[config.mk]
export PLATFORM = ihp-sg13g2
export DESIGN_NAME = inst_fetch_unit
export DESIGN_NICKNAME = d
export VERILOG_FILES = /design/src/rtl/if_pkg.sv /design/src/rtl/fetch_fifo.sv /design/src/rtl/inst_fetch_unit.sv
export SDC_FILE = /design/constraint.sdc
export NUM_CORES = 1
export LEC_CHECK = 0
export ABC_AREA = 0
export BUFFER_PORTS_ARGS = -buffer_cell sg13g2_buf_2
export CORE_MARGIN = 22
export CORE_UTILIZATION = 42
export CTS_CLUSTER_SIZE = 6
export DETAILED_ROUTE_END_ITERATION = 7
export PLACE_DENSITY_LB_ADDON = 0.25
export SKIP_LAST_GASP = 1
export SYNTH_ARGS = -nofsm -noshare
export SYNTH_HDL_FRONTEND = slang
export SYNTH_SLANG_ARGS = --single-unit
[constraint.sdc]
create_clock -name clock -period 3.55 [get_ports clock]
set_clock_uncertainty 0.1 [all_clocks]
set_input_delay 0.71 -clock clock [delete_from_list [all_inputs] [get_ports clock]]
set_output_delay 0.71 -clock clock [all_outputs]
set_load 0.02 [all_outputs]
[src/rtl/if_pkg.sv]
// Shared types and constants for the instruction fetch front end.
package if_pkg;

  localparam int ADDR_W = 17;
  localparam int INST_W = 32;
  localparam logic [INST_W-1:0] NOP = 32'h00000013;

  typedef enum logic {
    RUN   = 1'b0,
    FAULT = 1'b1
  } state_t;

  typedef struct packed {
    logic [ADDR_W-1:0] pc;
    logic [INST_W-1:0] inst;
  } fetch_entry_t;

endpackage

[src/rtl/fetch_fifo.sv]
// Prefetch FIFO: circular buffer of fetched {pc, inst} entries with a single-cycle flush.
module fetch_fifo
  import if_pkg::*;
#(
  parameter int DEPTH = 2
) (
  input  logic                       clock,
  input  logic                       reset_n,
  input  logic                       push,
  input  logic                       pop,
  input  logic                       flush,
  input  fetch_entry_t               din,
  output fetch_entry_t               dout,
  output logic [$clog2(DEPTH):0]     count,
  output logic                       full,
  output logic                       empty
);

  localparam int AW = $clog2(DEPTH);

  fetch_entry_t   mem [DEPTH];
  logic [AW-1:0]  rd_ptr;
  logic [AW-1:0]  wr_ptr;
  logic           do_push;
  logic           do_pop;

  assign full    = (count == (AW+1)'(DEPTH));
  assign empty   = (count == '0);
  assign do_pop  = pop & ~empty;
  assign do_push = push & (~full | do_pop);
  assign dout    = empty ? '0 : mem[rd_ptr];

  // NOTE: sequential state uses non-blocking assignments so every flop samples pre-edge values.
  always_ff @(posedge clock) begin
    if (!reset_n || flush) begin
      rd_ptr <= '0;
      wr_ptr <= '0;
      count  <= '0;
    end else begin
      if (do_push) wr_ptr <= wr_ptr + 1'b1;
      if (do_pop)  rd_ptr <= rd_ptr + 1'b1;
      unique case ({do_push, do_pop})
        2'b10:   count <= count + 1'b1;
        2'b01:   count <= count - 1'b1;
        default: count <= count;
      endcase
    end
  end

  // NOTE: storage is deliberately not reset; count gates every read, so stale words are never seen.
  always_ff @(posedge clock) begin
    if (do_push) mem[wr_ptr] <= din;
  end

endmodule

[src/rtl/inst_fetch_unit.sv]
// Instruction fetch front end: PC register, RUN/FAULT control and decode-side handshake.
module inst_fetch_unit
  import if_pkg::*;
#(
  parameter logic [ADDR_W-1:0] RESET_PC = 17'h00000,
  parameter int                DEPTH    = 2
) (
  input  logic              clock,
  input  logic              reset_n,
  input  logic              fetch_en,
  input  logic              redirect_valid,
  input  logic [ADDR_W-1:0] redirect_pc,
  output logic [ADDR_W-1:0] imem_addr,
  input  logic [INST_W-1:0] imem_inst,
  output logic              if_valid,
  input  logic              if_ready,
  output logic [INST_W-1:0] if_inst,
  output logic [ADDR_W-1:0] if_pc,
  output logic              fault,
  output logic [ADDR_W-1:0] fault_pc
);

  localparam int CW = $clog2(DEPTH) + 1;

  state_t            state;
  state_t            next_state;
  logic [ADDR_W-1:0] pc;
  logic              aligned;
  logic              fetch;
  logic              pop;
  logic              full;
  logic              empty;
  logic [CW-1:0]     fill;
  fetch_entry_t      head;

  assign aligned   = (redirect_pc[1:0] == 2'b00);
  assign imem_addr = pc;
  assign pop       = if_valid & if_ready;
  assign fetch     = (state == RUN) & fetch_en & ~redirect_valid & (~full | pop);

  fetch_fifo #(.DEPTH(DEPTH)) u_fifo (
    .clock   (clock),
    .reset_n (reset_n),
    .push    (fetch),
    .pop     (pop),
    .flush   (redirect_valid),
    .din     ('{pc: pc, inst: imem_inst}),
    .dout    (head),
    .count   (fill),
    .full    (full),
    .empty   (empty)
  );

  always_ff @(posedge clock) begin
    if (!reset_n) state <= RUN;
    else          state <= next_state;
  end

  always_comb begin
    next_state = state;
    if (redirect_valid) next_state = aligned ? RUN : FAULT;
  end

  // NOTE: every output gets a default first so no path through the block infers a latch.
  always_comb begin
    fault    = (state == FAULT);
    if_valid = 1'b0;
    if_inst  = '0;
    if_pc    = '0;
    if (!empty) begin
      if_inst = head.inst;
      if_pc   = head.pc;
    end
    // A redirect kills the head in its own cycle so decode never consumes a wrong-path word.
    if (state == RUN && fill != '0 && !redirect_valid) if_valid = 1'b1;
  end

  always_ff @(posedge clock) begin
    if (!reset_n) begin
      pc       <= RESET_PC;
      fault_pc <= '0;
    end else if (redirect_valid) begin
      if (aligned) pc       <= redirect_pc;
      else         fault_pc <= redirect_pc;
    end else if (fetch) begin
      pc <= pc + ADDR_W'(4);
    end
  end

endmodule

[ihp-sg13g2_excerpts/config.mk]
# From ihp-sg13g2/config.mk (excerpt)
# A value set with ?= is a default, which the design's own settings replace.
export DONT_USE_CELLS += \
sg13g2_lgcp_1 \
sg13g2_sighold \
sg13g2_slgcp_1 \
sg13g2_dfrbp_2
export IO_PLACER_V ?= Metal2
export IO_PLACER_H ?= Metal3
export MIN_ROUTING_LAYER    ?= Metal2
export MAX_ROUTING_LAYER    ?= Metal5
[ihp-sg13g2_excerpts/tech.lef]
# From ihp-sg13g2/lef/sg13g2_tech.lef (excerpt)
LAYER Metal2
  TYPE ROUTING ;
  DIRECTION VERTICAL ;
  PITCH 0.48 ;
  WIDTH 0.20 ;
END Metal2
LAYER Metal3
  TYPE ROUTING ;
  DIRECTION HORIZONTAL ;
  PITCH 0.42 ;
  WIDTH 0.20 ;
END Metal3
LAYER Metal4
  TYPE ROUTING ;
  DIRECTION VERTICAL ;
  PITCH 0.48 ;
  WIDTH 0.20 ;
END Metal4
LAYER Metal5
  TYPE ROUTING ;
  DIRECTION HORIZONTAL ;
  PITCH 0.42 ;
  WIDTH 0.20 ;
END Metal5
# From ihp-sg13g2/lef/sg13g2_stdcell.lef (excerpt)
SITE CoreSite
  CLASS CORE ;
  SIZE 0.48 BY 3.78 ;
END CoreSite
[ihp-sg13g2_excerpts/setRC.tcl]
# From ihp-sg13g2/setRC.tcl (excerpt)
# Resistance in kohm and capacitance in pF, per um of wire. Final timing uses extracted values instead.
set_layer_rc -layer Metal2 -resistance 2.53519E-03 -capacitance 1.69121E-04
set_layer_rc -layer Metal3 -resistance 1.54329E-03 -capacitance 1.82832E-04
set_layer_rc -layer Metal4 -resistance 6.31424E-04 -capacitance 1.66454E-04
set_layer_rc -layer Metal5 -resistance 6.84051E-04 -capacitance 8.57431E-05
set_wire_rc -signal -resistance 2.07259E-03 -capacitance 1.73072E-04
set_wire_rc -clock -resistance 2.48603E-03 -capacitance 1.44812E-04
[ihp-sg13g2_excerpts/cells.lib]
/* An excerpt, not the whole library; the values are those that the flow read. It holds, for a
   selection of cell families, the type with the most total area after synthesis of run 1. Some
   cells of the worst setup path after synthesis of run 1 are included. Some of that path's arcs
   have their delay table, in full. Other cells, attributes and tables are omitted. */
/* ihp-sg13g2/lib/sg13g2_stdcell_typ_1p20V_25C.lib */
library (sg13g2_stdcell_typ_1p20V_25C) {
  delay_model : table_lookup;
  capacitive_load_unit (1,pf);
  leakage_power_unit : "1pW";
  time_unit : "1ns";
  voltage_unit : "1V";
  input_threshold_pct_fall : 50;
  input_threshold_pct_rise : 50;
  nom_temperature : 25;
  nom_voltage : 1.2;
  output_threshold_pct_fall : 50;
  output_threshold_pct_rise : 50;
  slew_lower_threshold_pct_fall : 20;
  slew_lower_threshold_pct_rise : 20;
  slew_upper_threshold_pct_fall : 80;
  slew_upper_threshold_pct_rise : 80;
  operating_conditions (sg13g2_stdcell_typ_1p20V_25C) {
    process : 1;
    temperature : 25;
    voltage : 1.2;
  }
  lu_table_template (TIMING_DELAY_7x7ds1) {
    variable_1 : input_net_transition;
    variable_2 : total_output_net_capacitance;
  }
  cell (sg13g2_a21oi_1) {
    area : 9.072;
    cell_leakage_power : 114.477;
    pin (Y) {
      direction : "output";
      function : "!((A1*A2)+B1)";
      max_capacitance : 0.3;
    }
    pin (A1) {
      direction : "input";
      capacitance : 0.00301392;
    }
    pin (A2) {
      direction : "input";
      capacitance : 0.00304949;
    }
    pin (B1) {
      direction : "input";
      capacitance : 0.00287829;
    }
  }
  cell (sg13g2_buf_1) {
    area : 7.2576;
    cell_leakage_power : 110.317;
    pin (X) {
      direction : "output";
      function : "A";
      max_capacitance : 0.3;
    }
    pin (A) {
      direction : "input";
      capacitance : 0.00226339;
    }
  }
  cell (sg13g2_dfrbpq_1) {
    area : 48.9888;
    cell_leakage_power : 510.516;
    pin (Q) {
      direction : "output";
      function : "IQ";
      max_capacitance : 0.3;
    }
    pin (CLK) {
      direction : "input";
      capacitance : 0.00276968;
    }
    pin (D) {
      direction : "input";
      capacitance : 0.00141962;
    }
    pin (RESET_B) {
      direction : "input";
      capacitance : 0.00508666;
    }
    ff (IQ,IQN) {
      clear : "RESET_B'";
      clocked_on : "CLK";
      next_state : "D";
    }
  }
  cell (sg13g2_mux2_1) {
    area : 18.144;
    cell_leakage_power : 246.339;
    pin (X) {
      direction : "output";
      function : "(!S*A0)+(S*A1)";
      max_capacitance : 0.3;
    }
    pin (A0) {
      direction : "input";
      capacitance : 0.00278055;
    }
    pin (A1) {
      direction : "input";
      capacitance : 0.00288461;
    }
    pin (S) {
      direction : "input";
      capacitance : 0.00505031;
    }
  }
  cell (sg13g2_nand2b_1) {
    area : 9.072;
    cell_leakage_power : 128.618;
    pin (Y) {
      direction : "output";
      function : "!(!A_N*B)";
      max_capacitance : 0.3;
    }
    pin (A_N) {
      direction : "input";
      capacitance : 0.00224218;
    }
    pin (B) {
      direction : "input";
      capacitance : 0.00302537;
    }
  }
  cell (sg13g2_nor2_2) {
    area : 10.8864;
    pin (Y) {
      direction : "output";
      function : "!(A+B)";
      max_capacitance : 0.3;
      timing () {
        related_pin : "B";
        timing_sense : negative_unate;
        timing_type : combinational;
        cell_rise (TIMING_DELAY_7x7ds1) {
          index_1 ("0.0186, 0.0966, 0.174, 0.3294, 0.6408, 1.263, 2.5074");
          index_2 ("0.001, 0.0234, 0.039, 0.0648, 0.108, 0.18, 0.3");
          values ( \
            "0.0310609, 0.0993172, 0.144975, 0.219761, 0.344584, 0.552478, 0.899323", \
            "0.0515849, 0.133242, 0.179925, 0.255235, 0.380412, 0.588677, 0.935714", \
            "0.062146, 0.161613, 0.212425, 0.289809, 0.415365, 0.623506, 0.970105", \
            "0.0767924, 0.204997, 0.266687, 0.354271, 0.486423, 0.696637, 1.04305", \
            "0.0960221, 0.26652, 0.346924, 0.456857, 0.612191, 0.839146, 1.19266", \
            "0.121341, 0.34647, 0.454533, 0.599503, 0.797765, 1.07213, 1.46405", \
            "0.153764, 0.45101, 0.594452, 0.790402, 1.05603, 1.41106, 1.90204" \
          );
        }
      }
    }
    pin (A) {
      direction : "input";
      capacitance : 0.00580332;
    }
    pin (B) {
      direction : "input";
      capacitance : 0.00560432;
    }
  }
  cell (sg13g2_nor2b_1) {
    area : 9.072;
    pin (Y) {
      direction : "output";
      function : "!(A+!B_N)";
      max_capacitance : 0.3;
      timing () {
        related_pin : "B_N";
        timing_sense : positive_unate;
        timing_type : combinational;
        cell_rise (TIMING_DELAY_7x7ds1) {
          index_1 ("0.0186, 0.0966, 0.174, 0.3294, 0.6408, 1.263, 2.5074");
          index_2 ("0.001, 0.0234, 0.039, 0.0648, 0.108, 0.18, 0.3");
          values ( \
            "0.0718906, 0.203199, 0.292994, 0.441362, 0.689935, 1.10338, 1.79305", \
            "0.105429, 0.236985, 0.327056, 0.475574, 0.724119, 1.13847, 1.82787", \
            "0.126989, 0.258726, 0.348764, 0.49739, 0.746092, 1.15988, 1.85035", \
            "0.15766, 0.290193, 0.380441, 0.529099, 0.777586, 1.19165, 1.88131", \
            "0.199678, 0.335331, 0.425212, 0.574097, 0.822785, 1.23694, 1.92687", \
            "0.257633, 0.399417, 0.489182, 0.638048, 0.887326, 1.3009, 1.99071", \
            "0.33249, 0.488753, 0.578974, 0.728364, 0.977157, 1.39116, 2.08124" \
          );
        }
      }
    }
    pin (A) {
      direction : "input";
      capacitance : 0.00292348;
    }
    pin (B_N) {
      direction : "input";
      capacitance : 0.00226593;
    }
  }
}
======== Word-level counts from Yosys, hierarchy flattened ========
Memories as Yosys holds them, arrays and structs flattened. A register that Yosys moved wholly into a read port is not among the register bits.
Index checks and enable logic that the tools add are counted.
operators by class
  bitwise logic cells ..................... 13
  eq/ne operators ......................... 4
  reductions and logical operators ........ 12
  mux-type cells .......................... 12
  add/sub/neg operators ................... 5
operators by type and width
  cell                                                                     number
  17-bit two-way mux                                                       4
  32-bit two-way mux                                                       1
  17-bit by 3-bit adder with 17-bit output, second input constant          1
  1-bit bitwise AND                                                        6
  1-bit two-way mux                                                        6
  2-bit nonzero test                                                       3
  1-bit NOT                                                                5
  2-bit == test, second input constant                                     2
  2-bit zero test                                                          2
  2-bit case mux with 2 select lines                                       1
  2-bit AND reduction                                                      2
  1-bit adder, second input constant                                       2
  2-bit by 1-bit adder with 2-bit output, second input constant            1
  2-bit by 1-bit == test with 1-bit output, second input constant          1
  1-bit logical AND                                                        2
  1-bit zero test                                                          2
  2-bit by 1-bit inequality test with 1-bit output, second input constant  1
  1-bit OR                                                                 2
  2-bit by 1-bit subtractor with 2-bit output, second input constant       1
  1-bit logical OR                                                         1
word-level totals
  bits in registers ....................... 39
  output and inout port bits .............. 85
  bits in writable memories ............... 98
  memories kept ........................... 1
memories
  name        words  bits a word  read ports  clocked after memory_dff  wr ports  line              source
  u_fifo.mem  2      49           1           1                         1         fetch_fifo.sv:21  fetch_entry_t mem [DEPTH];

======== Longest topological paths before layout ========
Gate-level depths: netlist of run 1.
  word-level depth ........................ 10
  gate-level depth with buffers ........... 8
  mapped depth without buffers ............ 5

======== By module ========
From an unflattened synthesis of run 1, not the netlist that was laid out.
unflattened totals
  cell total of the unflattened synthesis .. 676
  area, all modules ....................... 12910.7 um^2
by module, submodules not included
  module           times used  cells an instance  area an instance (um^2)  sequential area each (um^2)
  fetch_fifo       1           408                8890.6                   5045.8
  inst_fetch_unit  1           268                4020.1                   1714.6

======== Worst setup path before layout of run 1 ========
No wires, ideal clock.
  path type ............................... in2out
  start ................................... input port redirect_valid
  end ..................................... output port if_valid
  arrival time ............................ 1.020 ns
  path buffers ............................ 0
  cell stages on the path ................. 2
  data required time ...................... 2.740 ns
  setup slack ............................. 1.720 ns
  path through ............................ nor2_2 nor2b_1
between the ends
  word-level cells in the longest chain between the ends .. 3
RTL lines
  item               line                   source
  start, declared    inst_fetch_unit.sv:11  input logic redirect_valid,
  1-bit zero test    inst_fetch_unit.sv:75  if (state == RUN && fill != '0 && !redirect_valid) if_valid = 1'b1;
  1-bit logical AND  inst_fetch_unit.sv:75
  1-bit two-way mux  inst_fetch_unit.sv:75
  end, declared      inst_fetch_unit.sv:15  output logic if_valid,
No other way between the ends.

======== The excerpt's cells in the synthesized netlist of run 1 ========
cells by type
  library cell      number  area of all instances (um^2)
  dfrbpq_1          138     6760.5
  mux2_1            117     2122.8
  a21oi_1           78      707.6
  nand2b_1          50      453.6
  buf_1             29      210.5
  nor2_2            4       43.5
  nor2b_1           1       9.1
  other types (24)  204     1991.8
  total             621     12299.4

======== Slew, load and delay along the worst setup path after synthesis of run 1 ========
No wires, ideal clock.
start of the path
  path type ............................... in2out
  arrival at the input port ............... 0.7100 ns
arcs
  library cell  timing arc  edge in and out  input transition (ns)  output load (pF)  cell delay (ns)  output arrival (ns)
  nor2_2        B -> Y      fall -> rise     0.0000                 0.0223            0.0882           0.7982
  nor2b_1       B_N -> Y    rise -> rise     0.1125                 0.0200            0.2215           1.0196
end of the path
  arrival time ............................ 1.0196 ns
  data required time ...................... 2.7400 ns
  setup slack ............................. 1.7204 ns

==> tab_implementation.tex, run 1 <==
\begin{tabular}{lr}
\hline
Metric & Value \\
\hline
\multicolumn{2}{l}{\textbf{STA}} \\
\quad Worst max-slew margin expressed relative to the limit & 80.1\% \\
\quad Final hold vios & 0 \\
\quad Pins over their fanout limit & 1 \\
\quad Max-slew violations & 0 \\
\quad Slew at the pin with the worst max-slew slack & between 0.4 and 0.5 ns \\
\quad Fin crit period & 2.39 ns \\
\quad TNS Setup & 0 ns \\
\quad Final Setup Violations & 0 \\
\quad Period Utilization, post-route & 67.3\% \\
\quad Max Clock Freq & 0.418 GHz \\
\quad RSZ-0062 raised after global routing & false \\
\multicolumn{2}{l}{\textbf{Critical path}} \\
\quad Critical path buffer and inverter count & 5 \\
\quad Kind of cell with the highest combined delay on the critical path & buffers and inverters \\
\quad Kind of end point of the critical path & output port \\
\quad Data arrival time of the critical path & 1.58 ns \\
\quad Worst Path Class, Setup & register to output port \\
\quad Delay contributed by the slowest stage of the critical path & between 0.2 and 0.3 ns \\
\quad Maximum fanout encountered on the critical timing path & 8 \\
\quad Register-to-Register Setup Slack & approximately 1.9 ns \\
\quad Number of cells on the worst reg-to-reg path & 7 \\
\quad Crit path launch type & register \\
\quad Crit-path cells & buf\_1 -> buf\_1 -> buf\_1 -> buf\_1 -> nand2b\_1 -> a21oi\_1 -> buf\_2 \\
\quad Cell type with the highest occurrence count on the critical path & sg13g2\_buf\_1 \\
\quad Number of cells on the critical path & 7 \\
\quad Required time at the endpoint of the critical path & 2.74 ns \\
\quad Max stage delay cell, worst path & sg13g2\_dfrbpq\_1 \\
\multicolumn{2}{l}{\textbf{Clock network}} \\
\quad Post-CTS Hold Fix Bufs & 0 \\
\quad CTS HTree Levels & 5 \\
\quad Bufs on Longest Clock Path & 3 \\
\quad Clock latency reported for the late side of the worst-skew pair & 0.36 ns \\
\quad Clock tree from TritonCTS & done \\
\quad Number of gates resized after cts & 0 \\
\quad Number of buffers created by CTS & 49 \\
\quad Post-CTS setup buffers & 0 \\
\quad Buffer type at the clock tree root & sg13g2\_buf\_8 \\
\quad Clock-pin slew reported for the worst setup and hold paths after clock tree synthesis & roughly 0.020 ns \\
\quad Clk sink count & 138 \\
\multicolumn{2}{l}{\textbf{Finish}} \\
\quad Most used cells in the layout excluding fill and tap cells & sg13g2\_dfrbpq\_1 (138), sg13g2\_tiehi (138), sg13g2\_buf\_2 (138) \\
\quad Antenna cell count & 0 \\
\quad Proportion of layout cells with a drive suffix above 1 & between 20\% and 30\% \\
\quad NumNets Final & 1,003 \\
\quad Area growth from synthesis to layout & 29.0\% \\
\quad Fillers & 1,601 \\
\quad Final core area utilization & a little over half \\
\quad Area occupied by registers & 6760 um2 \\
\quad Area taken by multi-input logic gates & 4860 um2 \\
\multicolumn{2}{l}{\textbf{Yosys}} \\
\quad Number of synthesized register bits & 138 \\
\quad Area contributors post-synth & sg13g2\_dfrbpq\_1 (55\%), sg13g2\_mux2\_1 (17\%), sg13g2\_a21oi\_1 (5.8\%), sg13g2\_nand2b\_1 (3.7\%), sg13g2\_nand2\_1 (3.5\%) \\
\quad Yosys warning count & 1 \\
\quad Synth cell types & 31 \\
\quad Avg Cell Area, Syn & 19.8 um2 \\
\quad Post-synth top area share & 55.0\% \\
\quad Synthesized cell area & 12,300 um2 \\
\quad Dominant cell type by area after synthesis & sg13g2\_dfrbpq\_1 \\
\quad Register area share after synthesis & between 50\% and 60\% \\
\quad Number of cells produced by synthesis & 621 \\
\multicolumn{2}{l}{\textbf{Routing}} \\
\quad Via count & 4,955 \\
\quad Drt via density & 5.18 \\
\quad First DRT Iteration DRCs & 185 \\
\quad Length of the first detailed-routing pass in iterations & 4 \\
\quad Count of antenna-violating nets left after detailed routing & 0 \\
\quad Final wirelength & 24,200 um \\
\quad Routed length per placed instance & between 20 and 30 um \\
\quad Number of remaining DRC errors & 0 \\
\multicolumn{2}{l}{\textbf{Power and ir drop}} \\
\quad Psw & 765 uW \\
\quad Clock network fraction of total power & between 40\% and 50\% \\
\quad Leak pwr & 0.922 uW \\
\quad Power per unit of standard cell area & 292 nW/um2 \\
\quad Proportion of power drawn by combinational gates & about 6.6\% \\
\quad Net switching share of the total power & 16.5\% \\
\quad Cell-internal power & 3870 uW \\
\quad Worst-case vdd ir drop & 2.77 mV \\
\quad Part of the power in registers & 52.5\% \\
\multicolumn{2}{l}{\textbf{Outcome}} \\
\quad Status & finished with violations \\
\quad Violations in the final reports & max-fanout violations \\
\multicolumn{2}{l}{\textbf{Die}} \\
\quad I/O pins & 139 \\
\quad Die area & 46,300 um2 \\
\quad Die Span X & 215 um \\
\quad Chip height & 215 um \\
\quad Initial Utilization & 42.3\% \\
\quad Number of tapcells & 0 \\
\quad Core ar. & 29,100 um2 \\
\quad Row Count & 45 \\
\multicolumn{2}{l}{\textbf{GRT}} \\
\quad Residual overflow from global routing & 0 \\
\quad Antenna violations before repair & 0 \\
\quad Pin count of the biggest net entering global routing & 17 \\
\quad Overall Global Routing Usage & 7.18\% \\
\quad Vias in the first global route & 5,442 \\
\quad Wire length of the first global-routing pass & 37,300 um \\
\multicolumn{2}{l}{\textbf{Hold path}} \\
\quad Hold-critical path depth & 1 \\
\quad Worst hold-check path type & register to register \\
\multicolumn{2}{l}{\textbf{Placed design}} \\
\quad Port buffer count & 138 \\
\quad Final HPWL from detailed placement & 19,000 um \\
\quad Placer's final routability congestion estimate & 0.541 \\
\multicolumn{2}{l}{\textbf{Job}} \\
\quad Total of max-cap violations & 0 \\
\hline
\end{tabular}
-- power groups by stage --
stage | clock, uW | combinational [uW] | sequential, uW
floorplan | 0 | 223 | 2430
global placement | 0 | 297 | 2450
detailed placement | 0 | 303 | 2450
CTS | 1930 | 306 | 2440
global route | 2010 | 339 | 2450
finish | 1900 | 304 | 2430
-- worst paths after layout --
path / from / end
max: register / if_inst[18]
max reg2reg: fault / u_fifo.mem[1][7]
min reg2reg: imem_addr[1] / imem_addr[1]
min: imem_addr[1] / imem_addr[1]
-- synth_stat cells, drive strengths merged --
cell and instances:
and3 8, nor2 24, or4 2, nor3 6
xnor2 2, dfrbpq 138, nand2b 50, nand2 62
o21ai 13, and2 23, nand3 4, nor4 6
inv 10, a21oi 78, tiehi 1, nor2b 1
or2 7, nand4 3, mux2 117, buf 51
a22oi 10, a21o 2, xor2 1, and4 2
-- worst reg2reg max path, delay by kind of cell (launching register included) --
| family | cells | stage delay (ns) |
|---|---|---|
| buf+inv | 2 | 0.51 |
| simple gates | 4 | 0.52 |
| flops | 1 | 0.20 |
| mux | 1 | 0.23 |
-- per-stage QoR --
stage          instances  hold WS (ns)  setup WS, ns  power (uW)  cell area [um2]
2_1_floorplan        758         0.199          1.72        2650            13300
3_3_place_gp         898         0.204          1.33        2750            14300
3_5_place_dp         898         0.203          1.28        2760            14300
4_1_cts              957         0.212          1.10        4670            15900
5_1_grt              957         0.220         0.966        4800            15900
6_report             957         0.211          1.16        4630            15900
-- layer usage --
metal	wire length (um)	GRT usage, %	part of all wire [%]
Metal2	12400	17.5	51
Metal3	11300	11.8	47
Metal4	488	0.0391	2.0
Metal5	0	0	0
-- flip-flops by register name (all words and copies together) (netlist names), named ones only --
register       flops
u_fifo.wr_ptr      1
fault_pc          17
fault              1
imem_addr         17
u_fifo.rd_ptr      1
u_fifo.mem        98
u_fifo.count       2
-- cell families (layout without fill, tap and decap cells) --
group                  count (synthesis)  in the layout  synth area share (%)
other                                  1            138                0.0590
AND/OR/NAND/NOR                      198            198                  14.1
buffers and inverters                 61            260                  5.49
flip-flops                           138            138                  55.0
multiplexers                         117            117                  17.3
XOR/XNOR                               3              3                 0.354
AO/OA/AOI/OAI                        103            103                  7.80
-- area by class of cell --
class                      count  share of cell area [%]
timing repair buffer         191                    10.3
multi-input combinational    421                    30.6
tie                          138                    6.31
clock inverter                10                   0.343
inverter                      10                   0.343
clock buffer                  49                    9.48
sequential                   138                    42.6
(Power assumes the default switching activity.)
==> inputs of run 2 (changes only) <==
Clock period 3.55 ns to 2.05 ns, I/O delays scaled along.
==> tab_implementation.tex, run 2 (synthesis results as in run 1) <==
\begin{tabular}{lr}
\hline
Metric & Value \\
\hline
\multicolumn{2}{l}{\textbf{Power and ir drop}} \\
\quad Clock network fraction of total power & 41.0\% (about the same) \\
\quad Psw & 1340 uW (+76\%) \\
\quad Power per unit of standard cell area & 505 nW/um2 (+73\%) \\
\quad Leak pwr & 0.926 uW (+0.43\%) \\
\quad Cell-internal power & 6700 uW (+73\%) \\
\quad Net switching share of the total power & 16.7\% (+0.18 points) \\
\quad Part of the power in registers & 52.4\% (about the same) \\
\quad Proportion of power drawn by combinational gates & 6.6\% (about the same) \\
\quad Worst-case vdd ir drop & 6.73 mV (+140\%) \\
\multicolumn{2}{l}{\textbf{Finish}} \\
\quad Area growth from synthesis to layout & 29.6\% \\
\quad NumNets Final & 1,008 (+0.50\%) \\
\quad Area occupied by registers & 6760 um2 (unchanged) \\
\quad Non-filler cells in the finished layout & 962 (+0.52\%) \\
\quad Area taken by multi-input logic gates & 4860 um2 (unchanged) \\
\quad Final core area utilization & 54.8\% (+0.25 points) \\
\quad Fillers & 1,578 (-1.4\%) \\
\quad Antenna cell count & 0 (unchanged) \\
\quad Most flop-heavy register & u\_fifo.mem \\
\quad Flip-flop count of the largest register, all copies and words added & 98 (unchanged) \\
\quad Most frequent standard cell in the layout excluding fill and tap cells & sg13g2\_buf\_2 \\
\quad Proportion of layout cells with a drive suffix above 1 & 21.1\% (+0.83 points) \\
\quad Most used cells in the layout excluding fill and tap cells & sg13g2\_buf\_2 (145), sg13g2\_dfrbpq\_1 (138), sg13g2\_tiehi (138) \\
\multicolumn{2}{l}{\textbf{Die}} \\
\quad Row Count & 45 (unchanged) \\
\quad Number of tapcells & 0 (unchanged) \\
\quad Chip height & 215 um (unchanged) \\
\quad Die Span X & 215 um (unchanged) \\
\quad Initial Utilization & 42.3\% (unchanged) \\
\quad Core ar. & 29,100 um2 (unchanged) \\
\quad Die area & 46,300 um2 (unchanged) \\
\quad I/O pins & 139 (unchanged) \\
\multicolumn{2}{l}{\textbf{Hold path}} \\
\quad Hold Crit Start & imem\_inst[1] \\
\quad Worst hold-check path type & input port to register \\
\multicolumn{2}{l}{\textbf{GRT}} \\
\quad Residual overflow from global routing & 0 (unchanged) \\
\quad Antenna violations before repair & 0 (unchanged) \\
\quad Wire length of the first global-routing pass & 37,300 um (+0.16\%) \\
\quad Overall Global Routing Usage & 7.27\% (+0.096 points) \\
\quad Pin count of the biggest net entering global routing & 17 (unchanged) \\
\quad Vias in the first global route & 5,441 (-0.018\%) \\
\multicolumn{2}{l}{\textbf{Clock network}} \\
\quad Bufs on Longest Clock Path & 3 (unchanged) \\
\quad Post-CTS Hold Fix Bufs & 0 (unchanged) \\
\quad Clock latency reported for the late side of the worst-skew pair & 0.37 ns (about the same) \\
\quad Clock tree from TritonCTS & done \\
\quad Post-CTS setup buffers & 0 (unchanged) \\
\quad Clock-pin slew reported for the worst setup and hold paths after clock tree synthesis & 0.03 ns (about the same) \\
\quad Clk sink count & 138 (unchanged) \\
\quad CTS HTree Levels & 5 (unchanged) \\
\quad Number of buffers created by CTS & 49 (unchanged) \\
\quad Number of gates resized after cts & 0 (unchanged) \\
\quad Buffer type at the clock tree root & sg13g2\_buf\_8 \\
\multicolumn{2}{l}{\textbf{STA}} \\
\quad Minimum hold slack & 0.139 ns (-0.0714 ns) \\
\quad Period Utilization, post-route & 93.4\% \\
\quad Max-slew violations & 0 (unchanged) \\
\quad Worst setup slack after layout & 0.136 ns (-1.02 ns) \\
\quad RSZ-0062 raised after global routing & false \\
\quad Max Clock Freq & 0.522 GHz \\
\quad Final hold vios & 0 (unchanged) \\
\quad Worst max-slew margin expressed relative to the limit & 87.4\% (+7.3 points) \\
\quad Pins over their fanout limit & 1 (unchanged) \\
\quad TNS Setup & 0 ns (unchanged) \\
\quad Slew at the pin with the worst max-slew slack & 0.317 ns (-0.183 ns) \\
\quad Final Setup Violations & 0 (unchanged) \\
\quad Fin crit period & about 1.9 ns \\
\multicolumn{2}{l}{\textbf{Routing}} \\
\quad Count of antenna-violating nets left after detailed routing & 0 (unchanged) \\
\quad Length of the first detailed-routing pass in iterations & 4 (unchanged) \\
\quad Drt via density & 5.21 (+0.70\%) \\
\quad Number of remaining DRC errors & 0 (unchanged) \\
\quad Highest routed layer & Metal4 \\
\quad Metal2 Routed Length & 12,800 um (+3.2\%) \\
\quad Detail Route Metal3 WL & 11,300 um (+0.11\%) \\
\quad Routed length per placed instance & 25.5 um (+0.85\%) \\
\quad First DRT Iteration DRCs & 201 (+8.6\%) \\
\quad Metal4 wire length & 416 um (-15\%) \\
\quad Final wirelength & 24,600 um (+1.4\%) \\
\quad Via count & 5,016 (+1.2\%) \\
\multicolumn{2}{l}{\textbf{Placed design}} \\
\quad Port buffer count & 138 (unchanged) \\
\quad Post-Place Cells & 903 (+0.56\%) \\
\quad Post-placement setup slack & 0.281 ns (-0.997 ns) \\
\quad Final HPWL from detailed placement & 18,800 um (-0.99\%) \\
\quad Placer's final routability congestion estimate & 0.546 (+1.0\%) \\
\multicolumn{2}{l}{\textbf{Critical path}} \\
\quad Required time at the endpoint of the critical path & 1.54 ns (-1.20 ns) \\
\quad Kind of end point of the critical path & output port \\
\quad Worst Path Class, Setup & register to output port \\
\quad Worst reg2reg startpoint & fault \\
\quad Data arrival time of the critical path & 1.40 ns (-0.18 ns) \\
\quad Crit path launch type & register \\
\quad Maximum fanout encountered on the critical timing path & 8 (unchanged) \\
\multicolumn{2}{l}{\textbf{Outcome}} \\
\quad Status & finished with violations \\
\quad Violations in the final reports & max-fanout violations \\
\multicolumn{2}{l}{\textbf{Job}} \\
\quad Total of max-cap violations & 0 (unchanged) \\
\hline
\end{tabular}
==> run 2: cell count changes in the layout (fill, tap and decap cells not counted), sizes merged <==
cell | previous run | this run
buf | 240 | 245
==> run 2: critical path, cell delays in order, from the launching register on <==
cell	delay, ns
sg13g2_dfrbpq_1	0.27
sg13g2_buf_4	0.17
sg13g2_buf_1	0.14
sg13g2_buf_1	0.17
sg13g2_nand2b_1	0.11
sg13g2_a21oi_1	0.06
sg13g2_buf_2	0.11
==> run 2: through the flow <==
step	area (um2)	power [uW]
floorplan	13300	4600
global placement	14400	4760
detailed placement	14400	4770
CTS	15900	8090
global route	15900	8320
finish	15900	8050
==> run 2: worst paths after layout <==
kind / slack, ns / cells past startpoint / to
worst min-delay path: 0.14 / 2 / u_fifo.mem[1][1]
worst min register to register: 0.21 / 1 / imem_addr[0]
worst max-delay path: 0.14 / 6 / if_inst[13]
worst max register to register: 0.59 / 6 / u_fifo.mem[0][33]
==> run 2: power by group through the flow <==
stage / Clock (uW) / Sequential [uW] / Combinational [uW]
after floorplan: 0 / 4210 / 386
after global placement: 0 / 4240 / 519
after detailed placement: 0 / 4240 / 528
after CTS: 3340 / 4220 / 533
after global routing: 3490 / 4240 / 592
final: 3300 / 4210 / 532
==> run 2: cell type report <==
class                   instances  share of cell area (%)
clock buffers                  49                    9.44
clock inverters                10                   0.341
inverters                      10                   0.341
multi-input cells             421                    30.5
flip-flops and latches        138                    42.4
tie cells                     138                    6.28
repair buffers                196                    10.7
==> run 2: routing by layer <==
metal / global-route usage [%] / vias to the layer above
Metal1: - / 2773
Metal2: 17.7 / 2182
Metal3: 12.0 / 61
Metal4: 0 / 0
Metal5: 0 / -
==> inputs of run 3 (changes only) <==
Settings changed: CORE_MARGIN 22 to 20, SYNTH_HIERARCHICAL set to 1.
==> tab_implementation.tex, run 3 <==
\begin{tabular}{lr}
\hline
Metric & Value \\
\hline
\multicolumn{2}{l}{\textbf{Finish}} \\
\quad Flip-flop count of the largest register, all copies and words added & 98 (unchanged) \\
\quad Area occupied by registers & 6760 um2 (about the same) \\
\quad Area growth from synthesis to layout & 30.1\% \\
\quad Fillers & 1,639 (+3.9\%) \\
\quad Proportion of layout cells with a drive suffix above 1 & 22.5\% (+1.4 points) \\
\quad Most used cells in the layout excluding fill and tap cells & sg13g2\_buf\_2 (146), sg13g2\_tiehi (138), sg13g2\_dfrbpq\_1 (137) \\
\quad Most frequent standard cell in the layout excluding fill and tap cells & sg13g2\_buf\_2 \\
\quad Non-filler cells in the finished layout & 1,042 (+8.3\%) \\
\quad NumNets Final & 1,088 (+7.9\%) \\
\quad Area taken by multi-input logic gates & 5410 um2 (+11\%) \\
\quad Area of all placed cells without fillers & 16,800 um2 (+5.4\%) \\
\quad Most flop-heavy register & u\_fifo/mem \\
\quad Antenna cell count & 0 (unchanged) \\
\multicolumn{2}{l}{\textbf{Critical path}} \\
\quad Delay contributed by the slowest stage of the critical path & 0.28 ns (about the same) \\
\quad Number of cells on the critical path & 7 (+1) \\
\quad Required time at the endpoint of the critical path & 1.54 ns (about the same) \\
\quad Cell type with the highest occurrence count on the critical path & sg13g2\_buf\_2 \\
\quad Data arrival time of the critical path & 1.35 ns (-0.05 ns) \\
\quad CP Launch Point & u\_fifo/count[1] \\
\quad Register-to-Register Setup Slack & 0.22 ns (-0.37 ns) \\
\quad Critical path buffer and inverter count & 4 (unchanged) \\
\quad Terminus of the critical flop-to-flop path & u\_fifo/mem[1][19] \\
\quad Kind of cell with the highest combined delay on the critical path & buffers and inverters \\
\quad Max stage delay cell, worst path & sg13g2\_dfrbpq\_1 \\
\quad Crit-path cells & nor2\_2 -> buf\_2 -> buf\_8 -> buf\_1 -> a21oi\_1 -> nor2b\_1 -> buf\_2 \\
\quad Worst reg2reg startpoint & u\_fifo/count[1] \\
\quad Number of cells on the worst reg-to-reg path & 10 (+4) \\
\quad Kind of end point of the critical path & output port \\
\quad Maximum fanout encountered on the critical timing path & 8 (unchanged) \\
\quad Crit path launch type & register \\
\quad Worst Path Class, Setup & register to output port \\
\quad Endpoint of the most critical setup path & if\_pc[5] \\
\multicolumn{2}{l}{\textbf{Outcome}} \\
\quad Status & finished with violations \\
\quad Violations in the final reports & max-fanout violations \\
\multicolumn{2}{l}{\textbf{GRT}} \\
\quad Pin count of the biggest net entering global routing & 17 (unchanged) \\
\quad Vias in the first global route & 5,820 (+7.0\%) \\
\quad Wire length of the first global-routing pass & 37,900 um (+1.4\%) \\
\quad Residual overflow from global routing & 0 (unchanged) \\
\quad Antenna violations before repair & 0 (unchanged) \\
\quad Overall Global Routing Usage & 7.19\% (-0.083 points) \\
\multicolumn{2}{l}{\textbf{Routing}} \\
\quad Drt via density & 5.20 (-0.19\%) \\
\quad Final wirelength & 24,600 um (about the same) \\
\quad Count of antenna-violating nets left after detailed routing & 0 (unchanged) \\
\quad Length of the first detailed-routing pass in iterations & 4 (unchanged) \\
\quad First DRT Iteration DRCs & 157 (-22\%) \\
\quad Via count & 5,423 (+8.1\%) \\
\quad Routed length per placed instance & 23.6 um (-7.7\%) \\
\quad Number of remaining DRC errors & 0 (unchanged) \\
\multicolumn{2}{l}{\textbf{Yosys}} \\
\quad Most common cell in the synthesized netlist & sg13g2\_dfrbpq\_1 \\
\quad Number of synthesized register bits & 138 (unchanged) \\
\quad Dominant cell type by area after synthesis & sg13g2\_dfrbpq\_1 \\
\quad Yosys warning count & 4 (+3) \\
\quad Leading post-synthesis cells by instance count & sg13g2\_dfrbpq\_1 (138), sg13g2\_mux2\_1 (96), sg13g2\_a21oi\_1 (68) \\
\quad Synth cell types & 35 (+13\%) \\
\quad Avg Cell Area, Syn & 19.1 um2 (-3.6\%) \\
\quad Post-synth top area share & 52.4\% (-2.6 points) \\
\quad Area contributors post-synth & sg13g2\_dfrbpq\_1 (52\%), sg13g2\_mux2\_1 (13\%), sg13g2\_a21oi\_1 (4.8\%), sg13g2\_nor2b\_1 (3.8\%), sg13g2\_nand2b\_1 (3.7\%) \\
\quad Leading register cell type out of synthesis & sg13g2\_dfrbpq\_1 \\
\quad Number of cells produced by synthesis & 676 (+8.9\%) \\
\quad Register area share after synthesis & 52.4\% (-2.6 points) \\
\quad Synthesized cell area & 12,900 um2 (+5.0\%) \\
\multicolumn{2}{l}{\textbf{STA}} \\
\quad Worst max-slew margin expressed relative to the limit & 82.0\% (-5.3 points) \\
\quad Pins over their fanout limit & 1 (unchanged) \\
\quad TNS Setup & 0 ns (unchanged) \\
\quad Fin crit period & 1.86 ns (-0.0588 ns) \\
\quad Max Clock Freq & 0.539 GHz (+3.2\%) \\
\quad Final Setup Violations & 0 (unchanged) \\
\quad Max-slew violations & 0 (unchanged) \\
\quad Slew at the pin with the worst max-slew slack & 0.450 ns (+0.134 ns) \\
\quad Final hold vios & 0 (unchanged) \\
\quad RSZ-0062 raised after global routing & false \\
\quad Period Utilization, post-route & 90.5\% (-2.9 points) \\
\multicolumn{2}{l}{\textbf{Die}} \\
\quad I/O pins & 139 (unchanged) \\
\quad Chip height & 215 um (about the same) \\
\quad Core ar. & 29,700 um2 (+2.2\%) \\
\quad Initial Utilization & 43.4\% (+1.1 points) \\
\quad Die Span X & 215 um (about the same) \\
\quad Row Count & 45 (unchanged) \\
\quad Number of tapcells & 0 (unchanged) \\
\quad Die area & 46,400 um2 (+0.19\%) \\
\multicolumn{2}{l}{\textbf{Clock network}} \\
\quad Clock latency reported for the late side of the worst-skew pair & 0.37 ns (about the same) \\
\quad Number of buffers created by CTS & 49 (unchanged) \\
\quad Post-CTS Hold Fix Bufs & 0 (unchanged) \\
\quad Clock tree from TritonCTS & done \\
\quad Clk sink count & 138 (unchanged) \\
\quad Clock-pin slew reported for the worst setup and hold paths after clock tree synthesis & 0.03 ns (about the same) \\
\quad Buffer type at the clock tree root & sg13g2\_buf\_8 \\
\quad CTS HTree Levels & 5 (unchanged) \\
\quad Bufs on Longest Clock Path & 3 (unchanged) \\
\multicolumn{2}{l}{\textbf{Power and ir drop}} \\
\quad Cell-internal power & 6720 uW (+0.30\%) \\
\quad Psw & 1330 uW (-0.98\%) \\
\quad Clock network fraction of total power & 40.9\% (about the same) \\
\quad Proportion of power drawn by combinational gates & 6.8\% (+0.2 points) \\
\quad Net switching share of the total power & 16.5\% (-0.18 points) \\
\quad Leak pwr & 0.909 uW (-1.8\%) \\
\quad Part of the power in registers & 52.3\% (about the same) \\
\quad Worst-case vdd ir drop & 5.52 mV (-18\%) \\
\quad Power per unit of standard cell area & 480 nW/um2 (-5.0\%) \\
\multicolumn{2}{l}{\textbf{Placed design}} \\
\quad Placer's final routability congestion estimate & 0.533 (-2.4\%) \\
\quad Post-Place Cells & 981 (+8.6\%) \\
\quad Post-Place Cell Area & 15,200 um2 (+5.8\%) \\
\quad Port buffer count & 138 (unchanged) \\
\quad Final HPWL from detailed placement & 19,400 um (+3.1\%) \\
\multicolumn{2}{l}{\textbf{Hold path}} \\
\quad Worst hold-check path type & input port to register \\
\multicolumn{2}{l}{\textbf{Job}} \\
\quad Total of max-cap violations & 0 (unchanged) \\
\hline
\end{tabular}
==> run 3: cell types whose count changed after synthesis, moves of 5 or more <==
cell,before,now
sg13g2_o21ai_1,13,27
sg13g2_mux2_2,0,18
sg13g2_or2_1,7,2
sg13g2_mux2_1,117,96
sg13g2_and2_1,22,28
sg13g2_a22oi_1,10,16
sg13g2_nor2b_1,1,54
sg13g2_a21oi_1,78,68
==> run 3: worst min-delay path by stage <==
stage	from	to	slack [ns]	cells after the start
2_1_floorplan	u_fifo/mem[1][30]	u_fifo/mem[1][30]	0.20	1
3_3_place_gp	fault_pc[0]	fault_pc[0]	0.20	2
3_5_place_dp	fault_pc[0]	fault_pc[0]	0.20	2
4_1_cts	imem_inst[4]	u_fifo/mem[0][4]	0.11	2
5_1_grt	imem_inst[18]	u_fifo/mem[0][18]	0.11	2
6_report	imem_inst[7]	u_fifo/mem[0][7]	0.14	2
==> run 3: per-stage QoR <==
step           power [uW]  setup WS [ns]  util, %  hold slack [ns]
2_1_floorplan        4610          0.375        -            0.199
3_3_place_gp         4780          0.127     51.2            0.200
3_5_place_dp         4790         0.0872     51.2            0.200
4_1_cts              8100         0.0823     56.4            0.114
5_1_grt              8320         0.0288     56.5            0.111
6_report             8050          0.195     56.5            0.145
==> run 3: power by group through the flow <==
stage	registers [uW]	logic, uW	clock network, uW
after global routing	4240	610	3460
after floorplan	4220	392	0
after detailed placement	4250	542	0
final	4210	550	3290
after global placement	4240	532	0
after CTS	4220	549	3330
==> run 3: logic make-up (layout without fill, tap and decap cells) <==
| group | after synthesis | count (layout) | share of synthesized area, % |
|---|---|---|---|
| AND/OR/NAND/NOR | 245 | 245 | 16.9 |
| other | 2 | 138 | 0.112 |
| buffers and inverters | 60 | 290 | 5.64 |
| flip-flops | 138 | 138 | 52.4 |
| AO/OA/AOI/OAI | 116 | 116 | 8.55 |
| multiplexers | 114 | 114 | 16.3 |
| XOR/XNOR | 1 | 1 | 0.112 |
==> run 3: final cells by class <==
cell class	count	area share, %
Clock buffer	49	8.95
Clock inverter	10	0.324
Inverter	11	0.356
Multi-Input combinational cell	476	32.2
Sequential cell	138	40.3
Tie cell	138	5.96
Timing Repair Buffer	220	11.9
==> run 3: worst register-to-register path: stages (launching register included) <==
cell and delay, ns:
sg13g2_dfrbpq_1 0.28, sg13g2_nand2b_2 0.12, sg13g2_inv_1 0.09, sg13g2_nand2_1 0.11
sg13g2_nand2_1 0.08, sg13g2_inv_1 0.12, sg13g2_and2_1 0.11, sg13g2_o21ai_1 0.05
sg13g2_buf_1 0.21, sg13g2_buf_1 0.24, sg13g2_mux2_1 0.21
==> run 3: layer usage <==
metal	global-route usage, %	up-vias	routed length, um
Metal5	0	-	0
Metal4	0	0	491
Metal3	12.4	68	11800
Metal2	16.8	2354	12200
Metal1	-	3001	-
==> run 3: what timing repair did <==
action | 4_1_cts | 5_1_grt
cloned | 0 | 0
setup buffers | 0 | 2
endpoints found under the setup margin | 46 | 6
resized for setup | 1 | 2
pin swaps | 0 | 1
